===== config.mk =====
export PLATFORM = asap7
export DESIGN_NAME = multicycle_ctrl
export DESIGN_NICKNAME = d
export VERILOG_FILES = /design/src/rtl/multicycle_ctrl.sv
export SDC_FILE = /design/constraint.sdc
export NUM_CORES = 1
export LEC_CHECK = 0
export ABC_AREA = 1
export BUFFER_PORTS_ARGS = -buffer_cell BUFx3_ASAP7_75t_R
export CORE_MARGIN = 0.5
export CORE_UTILIZATION = 45
export CORNER = BC
export CTS_BUF_LIST = BUFx16f_ASAP7_75t_R
export DETAILED_ROUTE_END_ITERATION = 8
export PLACE_DENSITY_LB_ADDON = 0.08
export SLEW_MARGIN = 15
export SYNTH_ARGS = -nofsm -noshare
export SYNTH_HDL_FRONTEND = slang
export SYNTH_SLANG_ARGS = --single-unit
export TNS_END_PERCENT = 10

===== constraint.sdc =====
# times in ps, capacitances in fF
create_clock -name clk -period 510 [get_ports clk]
set_input_delay 102 -clock clk [delete_from_list [all_inputs] [get_ports clk]]
set_output_delay 102 -clock clk [all_outputs]
set_load 2 [all_outputs]

===== src/rtl/multicycle_ctrl.sv =====
// multicycle_ctrl: sequencing FSM that drives every enable and mux select of a
// multicycle RV32I datapath with one unified, variable-latency memory. It also
// runs the memory request/ready handshake and counts retired instructions.
module multicycle_ctrl #(
    parameter int CNT_W = 32
) (
    input  logic             clk,
    input  logic             rst,
    input  logic             run_i,
    input  logic [6:0]       op_i,
    input  logic [2:0]       funct3_i,
    input  logic             funct7bit_i,
    input  logic             branch_taken_i,
    input  logic             mem_ready_i,
    output logic             mem_req_o,
    output logic             mem_we_o,
    output logic             adr_src_o,
    output logic             ir_we_o,
    output logic             pc_we_o,
    output logic             pc_src_o,
    output logic             reg_we_o,
    output logic [1:0]       alu_src_a_o,
    output logic [1:0]       alu_src_b_o,
    output logic [3:0]       alu_ctrl_o,
    output logic [1:0]       result_src_o,
    output logic             retire_o,
    output logic             illegal_o,
    output logic [CNT_W-1:0] instr_cnt_o
);

    localparam logic [6:0] OP_LOAD  = 7'b0000011;
    localparam logic [6:0] OP_STORE = 7'b0100011;
    localparam logic [6:0] OP_R     = 7'b0110011;
    localparam logic [6:0] OP_I     = 7'b0010011;
    localparam logic [6:0] OP_BR    = 7'b1100011;
    localparam logic [6:0] OP_JAL   = 7'b1101111;
    localparam logic [6:0] OP_JALR  = 7'b1100111;
    localparam logic [6:0] OP_LUI   = 7'b0110111;

    localparam logic [3:0] ALU_ADD  = 4'd0;
    localparam logic [3:0] ALU_SUB  = 4'd1;
    localparam logic [3:0] ALU_SLL  = 4'd2;
    localparam logic [3:0] ALU_SLT  = 4'd3;
    localparam logic [3:0] ALU_SLTU = 4'd4;
    localparam logic [3:0] ALU_XOR  = 4'd5;
    localparam logic [3:0] ALU_SRL  = 4'd6;
    localparam logic [3:0] ALU_SRA  = 4'd7;
    localparam logic [3:0] ALU_OR   = 4'd8;
    localparam logic [3:0] ALU_AND  = 4'd9;

    typedef enum logic [3:0] {
        S_FETCH, S_DECODE, S_MEMADR, S_MEMREAD, S_MEMWRITE, S_MEMWB,
        S_EXECR, S_EXECI, S_LUI, S_ALUWB, S_BRANCH, S_JAL,
        S_JALR1, S_JALR2, S_TRAP
    } state_t;

    state_t state, next_state;
    logic   fetch_pending;

    // funct7bit picks sub/sra for R-type but only sra for I-type (addi has no subi)
    function automatic logic [3:0] alu_decode(input logic is_r, input logic [2:0] f3,
                                              input logic f7);
        logic [3:0] code;
        case (f3)
            3'b000:  code = (is_r && f7) ? ALU_SUB : ALU_ADD;
            3'b001:  code = ALU_SLL;
            3'b010:  code = ALU_SLT;
            3'b011:  code = ALU_SLTU;
            3'b100:  code = ALU_XOR;
            3'b101:  code = f7 ? ALU_SRA : ALU_SRL;
            3'b110:  code = ALU_OR;
            default: code = ALU_AND;
        endcase
        return code;
    endfunction

    // State, sticky illegal flag, retire counter and outstanding-fetch flag
    always_ff @(posedge clk or negedge rst) begin
        if (!rst) begin
            state         <= S_FETCH;
            fetch_pending <= 1'b0;
            illegal_o     <= 1'b0;
            instr_cnt_o   <= '0;
        end else begin
            state         <= next_state;
            fetch_pending <= (state == S_FETCH) && mem_req_o && !mem_ready_i;
            if (next_state == S_TRAP) begin
                illegal_o <= 1'b1;
            end
            if (retire_o) begin
                instr_cnt_o <= instr_cnt_o + CNT_W'(1);
            end
        end
    end

    // Next state and all combinational datapath controls; everything idles in reset
    always_comb begin
        next_state   = state;
        mem_req_o    = 1'b0;
        mem_we_o     = 1'b0;
        adr_src_o    = 1'b0;
        ir_we_o      = 1'b0;
        pc_we_o      = 1'b0;
        pc_src_o     = 1'b0;
        reg_we_o     = 1'b0;
        alu_src_a_o  = 2'b00;
        alu_src_b_o  = 2'b00;
        alu_ctrl_o   = ALU_ADD;
        result_src_o = 2'b00;
        retire_o     = 1'b0;
        if (rst) begin
            case (state)
                S_FETCH: begin
                    if (run_i || fetch_pending) begin
                        mem_req_o   = 1'b1;
                        alu_src_a_o = 2'b00;
                        alu_src_b_o = 2'b10;
                        if (mem_ready_i) begin
                            ir_we_o    = 1'b1;
                            pc_we_o    = 1'b1;
                            next_state = S_DECODE;
                        end
                    end
                end
                S_DECODE: begin
                    alu_src_a_o = 2'b01;
                    alu_src_b_o = 2'b01;
                    case (op_i)
                        OP_LOAD:  next_state = S_MEMADR;
                        OP_STORE: next_state = S_MEMADR;
                        OP_R:     next_state = S_EXECR;
                        OP_I:     next_state = S_EXECI;
                        OP_BR:    next_state = S_BRANCH;
                        OP_JAL:   next_state = S_JAL;
                        OP_JALR:  next_state = S_JALR1;
                        OP_LUI:   next_state = S_LUI;
                        default:  next_state = S_TRAP;
                    endcase
                end
                S_MEMADR: begin
                    alu_src_a_o = 2'b10;
                    alu_src_b_o = 2'b01;
                    next_state  = (op_i == OP_STORE) ? S_MEMWRITE : S_MEMREAD;
                end
                S_MEMREAD: begin
                    mem_req_o = 1'b1;
                    adr_src_o = 1'b1;
                    if (mem_ready_i) begin
                        next_state = S_MEMWB;
                    end
                end
                S_MEMWRITE: begin
                    mem_req_o = 1'b1;
                    mem_we_o  = 1'b1;
                    adr_src_o = 1'b1;
                    if (mem_ready_i) begin
                        retire_o   = 1'b1;
                        next_state = S_FETCH;
                    end
                end
                S_MEMWB: begin
                    result_src_o = 2'b01;
                    reg_we_o     = 1'b1;
                    retire_o     = 1'b1;
                    next_state   = S_FETCH;
                end
                S_EXECR: begin
                    alu_src_a_o = 2'b10;
                    alu_src_b_o = 2'b00;
                    alu_ctrl_o  = alu_decode(1'b1, funct3_i, funct7bit_i);
                    next_state  = S_ALUWB;
                end
                S_EXECI: begin
                    alu_src_a_o = 2'b10;
                    alu_src_b_o = 2'b01;
                    alu_ctrl_o  = alu_decode(1'b0, funct3_i, funct7bit_i);
                    next_state  = S_ALUWB;
                end
                S_LUI: begin
                    alu_src_a_o = 2'b11;
                    alu_src_b_o = 2'b01;
                    next_state  = S_ALUWB;
                end
                S_ALUWB: begin
                    result_src_o = 2'b00;
                    reg_we_o     = 1'b1;
                    retire_o     = 1'b1;
                    next_state   = S_FETCH;
                end
                S_BRANCH: begin
                    alu_src_a_o = 2'b10;
                    alu_src_b_o = 2'b00;
                    alu_ctrl_o  = ALU_SUB;
                    pc_src_o    = 1'b1;
                    pc_we_o     = branch_taken_i;
                    retire_o    = 1'b1;
                    next_state  = S_FETCH;
                end
                S_JALR1: begin
                    alu_src_a_o = 2'b10;
                    alu_src_b_o = 2'b01;
                    next_state  = S_JALR2;
                end
                S_JAL, S_JALR2: begin
                    pc_src_o     = 1'b1;
                    pc_we_o      = 1'b1;
                    alu_src_a_o  = 2'b01;
                    alu_src_b_o  = 2'b10;
                    result_src_o = 2'b10;
                    reg_we_o     = 1'b1;
                    retire_o     = 1'b1;
                    next_state   = S_FETCH;
                end
                S_TRAP: begin
                    next_state = S_TRAP;
                end
                default: begin
                    next_state = S_FETCH;
                end
            endcase
        end
    end

endmodule

===== asap7_excerpts/config.mk =====
# Some lines of asap7/config.mk
# A value set with ?= is a default, which the design's own settings replace.
export DONT_USE_CELLS          = *x1p*_ASAP7* *xp*_ASAP7*
export DONT_USE_CELLS          += SDF* ICG*
export IO_PLACER_H             ?= M4
export IO_PLACER_V             ?= M5
export MIN_ROUTING_LAYER       ?= M2
export MIN_CLK_ROUTING_LAYER   ?= M4
export MAX_ROUTING_LAYER       ?= M7

===== asap7_excerpts/tech.lef =====
# Some lines of asap7/lef/asap7_tech_1x_201209.lef
LAYER M1
  TYPE ROUTING ;
  DIRECTION VERTICAL ;
  PITCH 0.036 ;
  WIDTH 0.018 ;
END M1
LAYER M2
  TYPE ROUTING ;
  DIRECTION HORIZONTAL ;
  WIDTH 0.018 ;
  PITCH 0.045 0.036 ;
END M2
LAYER M3
  TYPE ROUTING ;
  DIRECTION VERTICAL ;
  PITCH 0.036 ;
  WIDTH 0.018 ;
END M3
LAYER M4
  TYPE ROUTING ;
  DIRECTION HORIZONTAL ;
  PITCH 0.048 ;
  WIDTH 0.024 ;
END M4
LAYER M5
  TYPE ROUTING ;
  DIRECTION VERTICAL ;
  PITCH 0.048 ;
  WIDTH 0.024 ;
END M5
LAYER M6
  TYPE ROUTING ;
  DIRECTION HORIZONTAL ;
  PITCH 0.064 ;
  WIDTH 0.032 ;
END M6
LAYER M7
  TYPE ROUTING ;
  DIRECTION VERTICAL ;
  PITCH 0.064 ;
  WIDTH 0.032 ;
  TYPE ROUTING ;
  DIRECTION VERTICAL ;
END M7
# Some lines of asap7/lef/asap7sc7p5t_28_R_1x_220121a.lef
SITE asap7sc7p5t
  CLASS CORE ;
  SIZE 0.054 BY 0.270 ;
END asap7sc7p5t

===== asap7_excerpts/setRC.tcl =====
# Some lines of asap7/setRC.tcl
# Resistance in kohm and capacitance in fF, per um of wire. Final timing uses extracted values instead.
set_layer_rc -layer M2 -resistance 4.62311E-02 -capacitance 1.84542E-01
set_layer_rc -layer M3 -resistance 3.63251E-02 -capacitance 1.53955E-01
set_layer_rc -layer M4 -resistance 2.03083E-02 -capacitance 1.89434E-01
set_layer_rc -layer M5 -resistance 1.93005E-02 -capacitance 1.71593E-01
set_layer_rc -layer M6 -resistance 1.18619E-02 -capacitance 1.76146E-01
set_layer_rc -layer M7 -resistance 1.25311E-02 -capacitance 1.47030E-01
set_wire_rc -signal -resistance 3.23151E-02 -capacitance 1.73323E-01
set_wire_rc -clock -resistance 5.13971E-02 -capacitance 1.44549E-01

===== asap7_excerpts/cells.lib =====
/* Parts of the Liberty data used for synthesis and timing (excerpt, values as in the source). It
   holds, for a selection of cell families, the type with the most total area after synthesis of the
   first run. It also covers part of the worst setup path after synthesis of the first run. Some of
   that path's arcs have their delay table, with only the index points near the path's slews and
   loads. Of an arc's conditions, only those that set its delay on the path are kept. Further tables
   are examples, with their first few index points only. All files have the units and conditions of
   the first. Everything else is left out. */
/* asap7/lib/NLDM/asap7sc7p5t_AO_RVT_FF_nldm_211120.lib.gz */
library (asap7sc7p5t_AO_RVT_FF_nldm_211120) {
  delay_model : table_lookup;
  capacitive_load_unit (1,ff);
  leakage_power_unit : "1pW";
  time_unit : "1ps";
  voltage_unit : "1V";
  input_threshold_pct_fall : 50;
  input_threshold_pct_rise : 50;
  nom_temperature : 0;
  nom_voltage : 0.77;
  output_threshold_pct_fall : 50;
  output_threshold_pct_rise : 50;
  slew_lower_threshold_pct_fall : 10;
  slew_lower_threshold_pct_rise : 10;
  slew_upper_threshold_pct_fall : 90;
  slew_upper_threshold_pct_rise : 90;
  operating_conditions (PVT_0P77V_0C) {
    process : 1;
    temperature : 0;
    voltage : 0.77;
  }
  lu_table_template (delay_template_7x7_x1) {
    variable_1 : input_net_transition;
    variable_2 : total_output_net_capacitance;
  }
  cell (AO221x1_ASAP7_75t_R) {
    area : 0.1458;
    pin (Y) {
      direction : output;
      function : "(A1 * A2) + (B1 * B2) + (C)";
      timing () {
        related_pin : "C";
        timing_sense : positive_unate;
        timing_type : combinational;
        when : "(A1 * !A2 * !B1 * !B2)";
        cell_rise (delay_template_7x7_x1) {
          index_1 ("20, 40");
          index_2 ("1.44, 2.88");
          values ( \
            "20.1265, 24.1616", \
            "24.1632, 28.2528" \
          );
        }
      }
    }
    pin (A1) {
      direction : input;
      capacitance : 0.524398;
    }
    pin (A2) {
      direction : input;
      capacitance : 0.490212;
    }
    pin (B1) {
      direction : input;
      capacitance : 0.570435;
    }
    pin (B2) {
      direction : input;
      capacitance : 0.537586;
    }
    pin (C) {
      direction : input;
      capacitance : 0.534412;
    }
  }
}
/* asap7/lib/NLDM/asap7sc7p5t_INVBUF_RVT_FF_nldm_220122.lib.gz */
library (asap7sc7p5t_INVBUF_RVT_FF_nldm_211120) {
  lu_table_template (delay_template_7x7_x1) {
    variable_1 : input_net_transition;
    variable_2 : total_output_net_capacitance;
  }
  cell (INVx1_ASAP7_75t_R) {
    area : 0.04374;
    leakage_power () {
      value : 32.6162;
    }
    pin (Y) {
      direction : output;
      function : "!A";
    }
    pin (A) {
      direction : input;
      capacitance : 0.683716;
    }
  }
  cell (INVx2_ASAP7_75t_R) {
    area : 0.05832;
    pin (Y) {
      direction : output;
      function : "!A";
      timing () {
        related_pin : "A";
        timing_sense : negative_unate;
        timing_type : combinational;
        cell_fall (delay_template_7x7_x1) {
          index_1 ("5, 10");
          index_2 ("2.88, 5.76, 11.52, 23.04");
          values ( \
            "6.20442, 9.5891, 16.3103, 29.6125", \
            "7.70026, 11.1566, 17.8942, 31.1912" \
          );
        }
      }
    }
    pin (A) {
      direction : input;
      capacitance : 1.32045;
    }
  }
}
/* asap7/lib/NLDM/asap7sc7p5t_SIMPLE_RVT_FF_nldm_211120.lib.gz */
library (asap7sc7p5t_SIMPLE_RVT_FF_nldm_250407) {
  lu_table_template (delay_template_7x7) {
    variable_1 : input_net_transition;
    variable_2 : total_output_net_capacitance;
  }
  cell (NAND2x1_ASAP7_75t_R) {
    area : 0.08748;
    cell_leakage_power : 73.0228;
    leakage_power () {
      value : 73.0228;
    }
    pin (Y) {
      direction : output;
      function : "(!A) + (!B)";
    }
    pin (A) {
      direction : input;
      capacitance : 1.07898;
    }
    pin (B) {
      direction : input;
      capacitance : 1.08055;
    }
  }
  cell (NOR2x1_ASAP7_75t_R) {
    area : 0.08748;
    cell_leakage_power : 45.8729;
    leakage_power () {
      value : 45.8729;
    }
    pin (Y) {
      direction : output;
      function : "(!A * !B)";
      timing () {
        related_pin : "B";
        timing_sense : negative_unate;
        timing_type : combinational;
        cell_rise (delay_template_7x7) {
          index_1 ("20, 40, 80");
          index_2 ("1.44, 2.88");
          values ( \
            "11.9025, 16.3684", \
            "15.1058, 20.9371", \
            "19.3293, 27.0275" \
          );
        }
      }
    }
    pin (A) {
      direction : input;
      capacitance : 1.08944;
    }
    pin (B) {
      direction : input;
      capacitance : 1.10419;
    }
  }
  cell (OR4x1_ASAP7_75t_R) {
    area : 0.10206;
    pin (Y) {
      direction : output;
      function : "(A) + (B) + (C) + (D)";
      timing () {
        related_pin : "B";
        timing_sense : positive_unate;
        timing_type : combinational;
        cell_fall (delay_template_7x7) {
          index_1 ("10, 20, 40");
          index_2 ("1.44, 2.88, 5.76, 11.52");
          values ( \
            "27.5613, 32.2623, 40.1823, 54.3012", \
            "29.6945, 34.3977, 42.3257, 56.4516", \
            "33.656, 38.4304, 46.4657, 60.6175" \
          );
        }
      }
    }
    pin (A) {
      direction : input;
      capacitance : 0.65693;
    }
    pin (B) {
      direction : input;
      capacitance : 0.613645;
    }
    pin (C) {
      direction : input;
      capacitance : 0.612334;
    }
    pin (D) {
      direction : input;
      capacitance : 0.630443;
    }
  }
  cell (XOR2x2_ASAP7_75t_R) {
    area : 0.16038;
    cell_leakage_power : 157.72;
    leakage_power () {
      value : 157.72;
    }
    pin (Y) {
      direction : output;
      function : "(A * !B) + (!A * B)";
    }
    pin (A) {
      direction : input;
      capacitance : 0.995826;
    }
    pin (B) {
      direction : input;
      capacitance : 1.08174;
    }
  }
}
/* asap7/lib/NLDM/asap7sc7p5t_SEQ_RVT_FF_nldm_220123.lib */
library (asap7sc7p5t_SEQ_RVT_FF_nldm_220123) {
  power_lut_template (passive_power_template_7x1) {
    variable_1 : input_transition_time;
  }
  cell (DFFASRHQNx1_ASAP7_75t_R) {
    area : 0.37908;
    leakage_power () {
      value : 190.671;
    }
    pin (QN) {
      direction : output;
      function : "IQN";
    }
    pin (CLK) {
      direction : input;
      capacitance : 0.503152;
      internal_power () {
        when : "(!D * !RESETN * !SETN * !QN)";
        rise_power (passive_power_template_7x1) {
          index_1 ("5, 10, 20");
          values ( \
            "0.3345, 0.32966, 0.324972" \
          );
        }
      }
    }
    pin (D) {
      direction : input;
      capacitance : 0.623429;
    }
    pin (RESETN) {
      direction : input;
      capacitance : 0.802909;
    }
    pin (SETN) {
      direction : input;
      capacitance : 1.16446;
    }
    ff (IQN,IQNN) {
      clear : "!SETN";
      clocked_on : "CLK";
      next_state : "!D";
      preset : "!RESETN";
    }
  }
}

== Yosys cells after proc, flatten, opt, wreduce, memory -nomap -nowiden ==
Index checks and enable logic that the tools add are counted.
Widths: inputs -> output; s select.
Word-level totals
  memory bits (writable): 0
  output and inout bits: 51
  bits in registers: 38
  latch bits: 0
  logic and storage cells: 90
  input port bits: 16
  memories kept: 0
  ROM bits: 0
Operators by class
  $lt $le $gt $ge: 0
  equal/unequal tests: 29
  bitwise operators: 0
  div/mod/pow operators: 0
  multiply operators: 0
  shift-type cells: 0
  reduce and logical (&&, ||, !) cells: 16
  $add $sub $neg: 1
  muxes and demuxes: 40
Operator list (count)
  $pmux 4 s7: 3
  $add 32x1->32 const B: 1
  $eq 4x4->1 const B: 8
  $pmux 4 s8: 1
  $mux 4: 6
  $eq 7x6->1 const B: 3
  $eq 7x7->1 const B: 3
  $mux 1: 18
  $eq 4x3->1 const B: 4
  $reduce_or 5->1: 3
  $pmux 2 s3: 2
  $pmux 4 s3: 1
  $eq 3x3->1 const B: 3
  $reduce_or 3->1: 3
  $eq 4x2->1 const B: 2
  $mux 2: 4
  $eq 7x2->1 const B: 1
  $eq 7x5->1 const B: 1
  $eq 3x2->1 const B: 2
  $reduce_or 2->1: 3
  $eq 4x1->1 const B: 1
  $logic_not 4->1: 1
  $pmux 1 s2: 2
  $pmux 2 s2: 1
  other kinds (8): 9

== Depth between registers and ports, before layout ==
Gate-level depths: netlist of the first run.
  depth in word-level cells: 6
  depth in mapped cells: 11
  depth with buffers taken out: 10

== Worst setup path before layout of the first run ==
Ideal clock, no wire load.
  path type: input to output
  start point: input port rst
  end point: output port pc_we_o
  buffers on the path: 0
  stages on the path: 4
  arrival time: 192.8 ps
  required time: 408.0 ps
  slack: 215.2 ps
  path through: INVx2 -> OR4x1 -> NOR2x1 -> AO221x1
On the way
  cells in the longest elaborated chain, start to end: 1
Ends and longest elaborated chain
  start: declaration: RTL line 8  | input logic rst,
  $mux 1: RTL line 111  | if (rst) begin
  end: declaration: RTL line 19  | output logic pc_we_o,
No other way between the ends.

== Worst setup path after layout of the first run ==
  start point: input port rst
  end point: output port alu_src_b_o[1]
On the way
  cells in the longest elaborated chain, start to end: 1
Ends and longest elaborated chain
  $mux 2: RTL line 111
  end: declaration: RTL line 23  | output logic [1:0] alu_src_b_o,
No other way between the ends.

== Cells and area after synthesis of the first run, for the excerpt's cell types ==
Cells by type
  DFFASRHQNx1: count 38, total area 14.405 sq um
  NOR2x1: count 39, total area 3.412 sq um
  XOR2x2: count 21, total area 3.368 sq um
  NAND2x1: count 37, total area 3.237 sq um
  INVx1: count 66, total area 2.887 sq um
  OR4x1: count 6, total area 0.612 sq um
  AO221x1: count 2, total area 0.292 sq um
  INVx2: count 3, total area 0.175 sq um
  types not in the excerpt (29): count 121, total area 14.376 sq um
  all cells: count 333, total area 42.763 sq um

== Worst setup path after synthesis of the first run, arc by arc ==
Ideal clock, no wire load.
Launch
  path type: input to output
  arrival at the input port: 102.0 ps
Arcs
  INVx2: pins A to Y, transitions rise to fall, input slew 0.0 ps, output load 9.64 fF, cell delay 12.5 ps, arrival at the output 114.5 ps
  OR4x1: pins B to Y, transitions fall to fall, input slew 24.4 ps, output load 4.30 fF, cell delay 39.2 ps, arrival at the output 153.7 ps
  NOR2x1: pins B to Y, transitions fall to rise, input slew 27.5 ps, output load 2.53 fF, cell delay 16.9 ps, arrival at the output 170.6 ps
  AO221x1: pins C to Y, transitions rise to rise, input slew 22.5 ps, output load 2.00 fF, cell delay 22.2 ps, arrival at the output 192.8 ps
End of the path
  arrival time: 192.8 ps
  required time: 408.0 ps
  slack: 215.2 ps

==> results_dict.tcl, run 1 <==
set metrics [dict create \
    wl_per_cell_um 1.44 \
    drtAntennaViolNets 0 \
    numPortBuffers 66 \
    dp_hpwl_um 602 \
    cts_buffers 5 \
    postCtsSetupBuffers 0 \
    startpoint "rst" \
    critPathSlowestCell "BUFx3" \
    drt-initial-drc-count 51 \
    place_congestion 0.520 \
    routed_wl_um 733 \
    first_global_vias 2826 \
    period_minus_slack_ps 342 \
    vias 2965 \
    nets 455 \
    yosys.area_share.simple 0.341 \
    synth_xor_area_frac 0.0829 \
    max-cap-violations 0 \
    firstDrtPassIters 2 \
    yosysSeqAreaShare 0.337 \
    vdd_drop_max_mv 3.27 \
    fin_ws_ps 168 \
    syn_area_um2 42.8 \
    ctsHoldBuffers 0 \
    worst_pin_slew_ps 113 \
    critPathMaxStageDelay_ps 48 \
    fp.dieW_um 10.7 \
    gr-usage-all-layers 0.0821 \
    drive_gt1_frac 0.316 \
    die_area_um2 116 \
    critPathArrivalTime_ps 240 \
    crit_fanout 49 \
    cts_resized 0 \
    io_pins 67 \
    rsz0062_at_grt "false" \
    slew_viol_final 0 \
    fin_skew_ps 3.03 \
    p_leak_nw 31.7 \
    grt_pass1_wl_um 1230 \
    dp_cells 502 \
    crit_path_start_kind "input pin" \
    vias_per_cell 5.81 \
    power_density_nw_per_um2 10100 \
    synth_compound_area_frac 0.139 \
    cts_tree "done" \
    yosysWarnings 1 \
    crit_path_cell_trace "BUFx3 > BUFx3 > AND2x2 > INVx1 > NAND2x1 > BUFx3" \
    cp.required_ps 408 \
    chipHeight_um 10.7 \
    syn_inst 333 \
    finalHoldViolations 0 \
    ys_ff_latch 38 \
    ff2ff_setup_slack_ps 243 \
    path_class "in -> out" \
    max_clock_freq_mhz 2920 \
    clock_path_buffers 2 \
    core_um2 91.3 \
    clk_latency_ps 32 \
    synth_commonest_cells "INVx1, NOR2x1, DFFASRHQNx1" \
    worstHoldStart "illegal_o$_DFFE_PN0P_" \
    drc 0 \
    synth_comb_area_leader "simple AND/OR/NAND/NOR gates" \
    synthTopCellsByArea "DFFASRHQNx1, NOR2x1, XOR2x2" \
    synthMostInstantiatedCell "INVx1" \
    grt_max_degree 50 \
    yosys.cell_types.count 37 \
    syn_area_per_cell_um2 0.128 \
    htree_levels 2 \
    area_delta_synth_final_pct 24.8 \
    crit_buf_inv 4 \
    critPathCaptureType "primary output" \
    setup-violations-final 0 \
    rows 35 \
    crit_top_cell "BUFx3" \
    grt-ovfl-total 0 \
    tns_ps 0 \
    status "complete, no violations" \
    synth_top_area_cell "DFFASRHQNx1" \
    synth_top_area_frac 0.337 \
    hp-class "reg -> reg" \
    crit_family "buffers and inverters" \
    ys.flop_type "DFFASRHQNx1" \
    p_total_w 0.000537 \
    r2r-start "state[0]$_DFF_PN0_" \
    synth-async-reset-ratio 1.00 \
    cts-root-buf "BUFx16f" \
    start_util 0.468 \
    diodes 0 \
    synth_adder_area_share 0 \
    clkTransAtPathRegs_ps 8 \
    dpl_worst_slack_ps 171 \
    fin_cells 510 \
    clock-sinks 38 \
    maxSlewHeadroom 0.648 \
    period_share 0.671 \
]
==> kinds of logic (layout without fill, tap and decap cells) <==
kind of cell	count (synthesis)	after routing
AOI/OAI and AO/OA	54	54
other	1	38
DFF	38	38
xor gates and xnor gates	22	22
buffers and inverters	79	149
and+or+nand+nor	139	139
==> sequential cells by signal, summed over array words and instances (netlist names) <==
| name | cells |
|---|---|
| fetch_pending | 1 |
| illegal_o | 1 |
| instr_cnt_o | 32 |
| state | 4 |
==> worst reg2reg max path: stages, from the launching register on <==
cell	delay [ps]
DFFASRHQNx1	65
NAND2x1	45
NOR3x2	25
NOR2x2	16
NAND2x2	25
AND3x1	37
NAND2x1	16
XOR2x2	25
==> per-stage QoR <==
stage	area, um^2	hold WS [ps]	utilization
3_5_place_dp	51.6	37.7	0.565
6_report	53.4	37.8	0.584
3_3_place_gp	51.6	37.6	0.565
5_1_grt	53.4	40.1	0.584
4_1_cts	53.4	37.9	0.584
2_1_floorplan	44.4	35.8	-
==> cells in the final DEF, fill, tap and decap left out, drive strengths merged <==
master | Yosys | routed
OAI22 | 1 | 1
NOR2 | 43 | 43
AO221 | 2 | 2
AO21 | 13 | 13
AO22 | 1 | 1
AND4 | 5 | 5
DFFASRHQN | 38 | 38
OAI21 | 12 | 12
AND3 | 14 | 14
TIEHI | 1 | 38
XOR2 | 22 | 22
OR2 | 1 | 1
AND2 | 12 | 12
INV | 74 | 77
BUF | 5 | 72
OR4 | 6 | 6
NOR3 | 5 | 5
NAND2 | 41 | 41
AOI21 | 13 | 13
OA21 | 10 | 10
AOI22 | 2 | 2
NAND3 | 12 | 12
==> per-layer routing <==
layer	wire length (um)	part of all wire	track usage	vias up
M7	0	0	0	-
M6	0	0	0	0
M5	21	0.029	0.0205	0
M4	58	0.079	0.0226	38
M3	370	0.50	0.166	129
M2	283	0.39	0.191	1594
M1	-	-	-	1204
==> power breakdown <==
group / switching (W) / internal, W
registers: 0.0000298 / 0.000122
logic: 0.000139 / 0.000107
clock network: 0.0000473 / 0.0000913
total: 0.000217 / 0.000320
==> layout make-up <==
type,instances,area (um^2)
fillers,524,38.0
multi-input cells,215,24.1
flip-flops and latches,38,14.4
repair buffers,67,5.86
inverters,74,3.54
well taps,70,2.04
tie cells,38,1.66
clock buffers,5,1.60
clock inverters,3,0.190
==> final timing paths <==
check                                              to  cells after the start
max                                    alu_src_b_o[1]                      6
min                             illegal_o$_DFFE_PN0P_                      1
max reg2reg                instr_cnt_o[7]$_DFFE_PN0P_                      7
min reg2reg                     illegal_o$_DFFE_PN0P_                      1
max in group asynchronous     fetch_pending$_DFF_PN0_                      2
min in group asynchronous  instr_cnt_o[0]$_DFFE_PN0P_                      2
(Power assumes the default switching activity.)
==> inputs of run 2 (changes only) <==
--- a/config.mk
+++ b/config.mk
@@ -5,7 +5,7 @@
 export SDC_FILE = /design/constraint.sdc
 export NUM_CORES = 1
 export LEC_CHECK = 0
-export ABC_AREA = 1
+export ABC_AREA = 0
 export BUFFER_PORTS_ARGS = -buffer_cell BUFx3_ASAP7_75t_R
 export CORE_MARGIN = 0.5
 export CORE_UTILIZATION = 45
==> constraint.sdc (replaced) <==
# times in ps, capacitances in fF
create_clock -name clk -period 300 [get_ports clk]
set_input_delay 60 -clock clk [delete_from_list [all_inputs] [get_ports clk]]
set_output_delay 60 -clock clk [all_outputs]
set_load 2 [all_outputs]
==> results_dict.tcl, run 2 <==
set metrics [dict create \
    status "complete, no violations" \
    diodes 0 \
    p_clk_frac 0.238 \
    htree_levels 2 \
    power.internal_w 0.000631 \
    seqPwrFrac 0.286 \
    largest_reg_flops 32 \
    grt_pass1_wl_um 1090 \
    n_fill_cell 465 \
    drc 0 \
    clock_path_buffers 2 \
    vdd_drop_max_mv 4.98 \
    clkTransAtPathRegs_ps 8 \
    drive_gt1_frac 0.386 \
    clk_latency_ps 31 \
    syn_area_um2 36.1 \
    vias_per_cell 6.21 \
    holdPathEnd "instr_cnt_o[31]$_DFFE_PN0P_" \
    p_leak_nw 26.2 \
    yosys.cell_types.count 30 \
    fin_cells 442 \
    m4_length_um 46 \
    max_clock_freq_mhz 3500 \
    grt.m4_usage 0.0222 \
    area_delta_synth_final_pct 30.0 \
    dpl_worst_slack_ps 38.8 \
    fin_skew_ps 2.12 \
    p_switching_w 0.000362 \
    critPathArrivalTime_ps 225 \
    multiInputGateArea_um2 18.4 \
    syn_inst 269 \
    crit_path_start_kind "register" \
    fp.dieW_um 9.96 \
    final_cell_mix "BUFx3, INVx1, DFFASRHQNx1, TIEHIx1, XNOR2x2" \
    chipHeight_um 9.96 \
    final_common_cell "BUFx3" \
    fin_ws_ps 14.6 \
    rsz0062_at_grt "false" \
    ys.flop_type "DFFASRHQNx1" \
    yosysSeqAreaShare 0.399 \
    hold_depth 2 \
    ctsHoldBuffers 0 \
    slew_viol_final 0 \
    largest-register "instr_cnt_o" \
    synth_top_area_frac 0.399 \
    ys_ff_latch 38 \
    start_util 0.455 \
    die_area_um2 99.2 \
    rows 33 \
    first_global_vias 2411 \
    power_frac_comb 0.476 \
    r2r_cells 7 \
    r2r-start "state[1]$_DFF_PN0_" \
    synthMostInstantiatedCell "INVx1" \
    clock-sinks 38 \
    ff2ff_setup_slack_ps 46 \
    vias 2746 \
    io_pins 67 \
    yosysWarnings 1 \
    cp.required_ps 240 \
    grt-ovfl-total 0 \
    place_congestion 0.553 \
    synth_commonest_cells "INVx1, DFFASRHQNx1, XNOR2x2" \
    utilization 0.592 \
    period_minus_slack_ps 285 \
    power_density_nw_per_um2 21100 \
    grtUsagem3 0.170 \
    nets 391 \
    tns_ps 0 \
    cts_buffers 5 \
    routed_wl_um 664 \
    worst_pin_slew_ps 74.4 \
    cts_tree "done" \
    synth-async-reset-ratio 1.00 \
    dp_cells 434 \
    regArea_um2 14.4 \
    numPortBuffers 66 \
    rr_endpoint "instr_cnt_o[24]$_DFFE_PN0P_" \
    wl_per_cell_um 1.50 \
    gr-usage-all-layers 0.0843 \
    synthTopCellsByArea "DFFASRHQNx1, XNOR2x2, INVx1" \
    cts_resized 0 \
    synth_top_area_cell "DFFASRHQNx1" \
    firstDrtPassIters 4 \
    wl_m2_um 250 \
    dp_hpwl_um 512 \
    postCtsSetupBuffers 0 \
    hp-class "reg -> reg" \
    syn_area_per_cell_um2 0.134 \
    grt.busiest_layer "M2" \
    drtAntennaViolNets 0 \
    finalHoldViolations 0 \
    crit_fanout 13 \
    worstHoldStart "instr_cnt_o[31]$_DFFE_PN0P_" \
    setup-violations-final 0 \
    drt-initial-drc-count 99 \
    m2_usage 0.193 \
    grt_max_degree 24 \
    switching_share 0.365 \
    fin_hold_ws_ps 43.6 \
    maxSlewHeadroom 0.768 \
    wl_m3_um 341 \
    largestRegisters "instr_cnt_o: 32 flops, state: 4 flops" \
    path_class "reg -> out" \
    core_um2 79.4 \
    cts-root-buf "BUFx16f" \
    period_share 0.951 \
    critPathCaptureType "primary output" \
    max-cap-violations 0 \
]
[run 2: cell count changes after synthesis, sizes merged, moves of 12 or more]
cell,previous run,this run
NOR2,43,11
OR3,0,19
NAND3,12,0
INV,74,53
AOI21,13,0
NAND2,41,5
XNOR2,0,30
XOR2,22,1
[run 2: power by group through the flow]
stage	Combinational (W)	Sequential [W]	Clock, W
2_1_floorplan	0.000372	0.000267	0
3_3_place_gp	0.000471	0.000285	0
3_5_place_dp	0.000472	0.000286	0
4_1_cts	0.000474	0.000284	0.000240
5_1_grt	0.000491	0.000287	0.000246
6_report	0.000473	0.000284	0.000237
[run 2: worst max-delay path, stage by stage, from the launching register on]
cell         delay [ps]
DFFASRHQNx1          44
BUFx3                24
INVx1                24
AND5x1               27
OR3x1                20
OA211x2              25
AO21x1               15
BUFx3                14
[run 2: routing by layer]
| metal | part of all wire | vias up |
|---|---|---|
| M6 | 0 | 0 |
| M4 | 0.069 | 40 |
| M3 | 0.51 | 132 |
| M2 | 0.38 | 1501 |
| M1 | - | 1073 |
| M7 | 0 | - |
| M5 | 0.038 | 0 |
[run 2: how the worst max path moves through the flow]
stage,startpoint,to,slack [ps]
2_1_floorplan,instr_cnt_o[5]$_DFFE_PN0P_,instr_cnt_o[30]$_DFFE_PN0P_,64
3_3_place_gp,mem_ready_i,instr_cnt_o[15]$_DFFE_PN0P_,40
3_5_place_dp,mem_ready_i,instr_cnt_o[15]$_DFFE_PN0P_,39
4_1_cts,state[2]$_DFF_PN0_,alu_ctrl_o[0],16
5_1_grt,state[2]$_DFF_PN0_,alu_ctrl_o[0],8
6_report,state[2]$_DFF_PN0_,alu_ctrl_o[0],15
[run 2: metrics by stage]
| stage | cell area (um^2) | power [W] |
|---|---|---|
| global route | 47.0 | 0.00102 |
| finish | 47.0 | 0.000994 |
| global placement | 45.2 | 0.000756 |
| floorplan | 37.8 | 0.000639 |
| CTS | 47.0 | 0.000997 |
| detailed placement | 45.2 | 0.000759 |
[run 2: layout make-up]
class	count	share of cell area
clock inverter	3	0.00435
multi-input combinational	166	0.392
sequential	38	0.307
timing repair buffer	73	0.136
tap	66	0.0410
tie	38	0.0354
inverter	53	0.0503
clock buffer	5	0.0341
[run 2: cells by family after synthesis]
family,share of synthesized area
AO/OA/AOI/OAI,0.121
XOR/XNOR,0.138
buffers and inverters,0.0904
flip-flops,0.399
other,0.00121
AND/OR/NAND/NOR,0.250
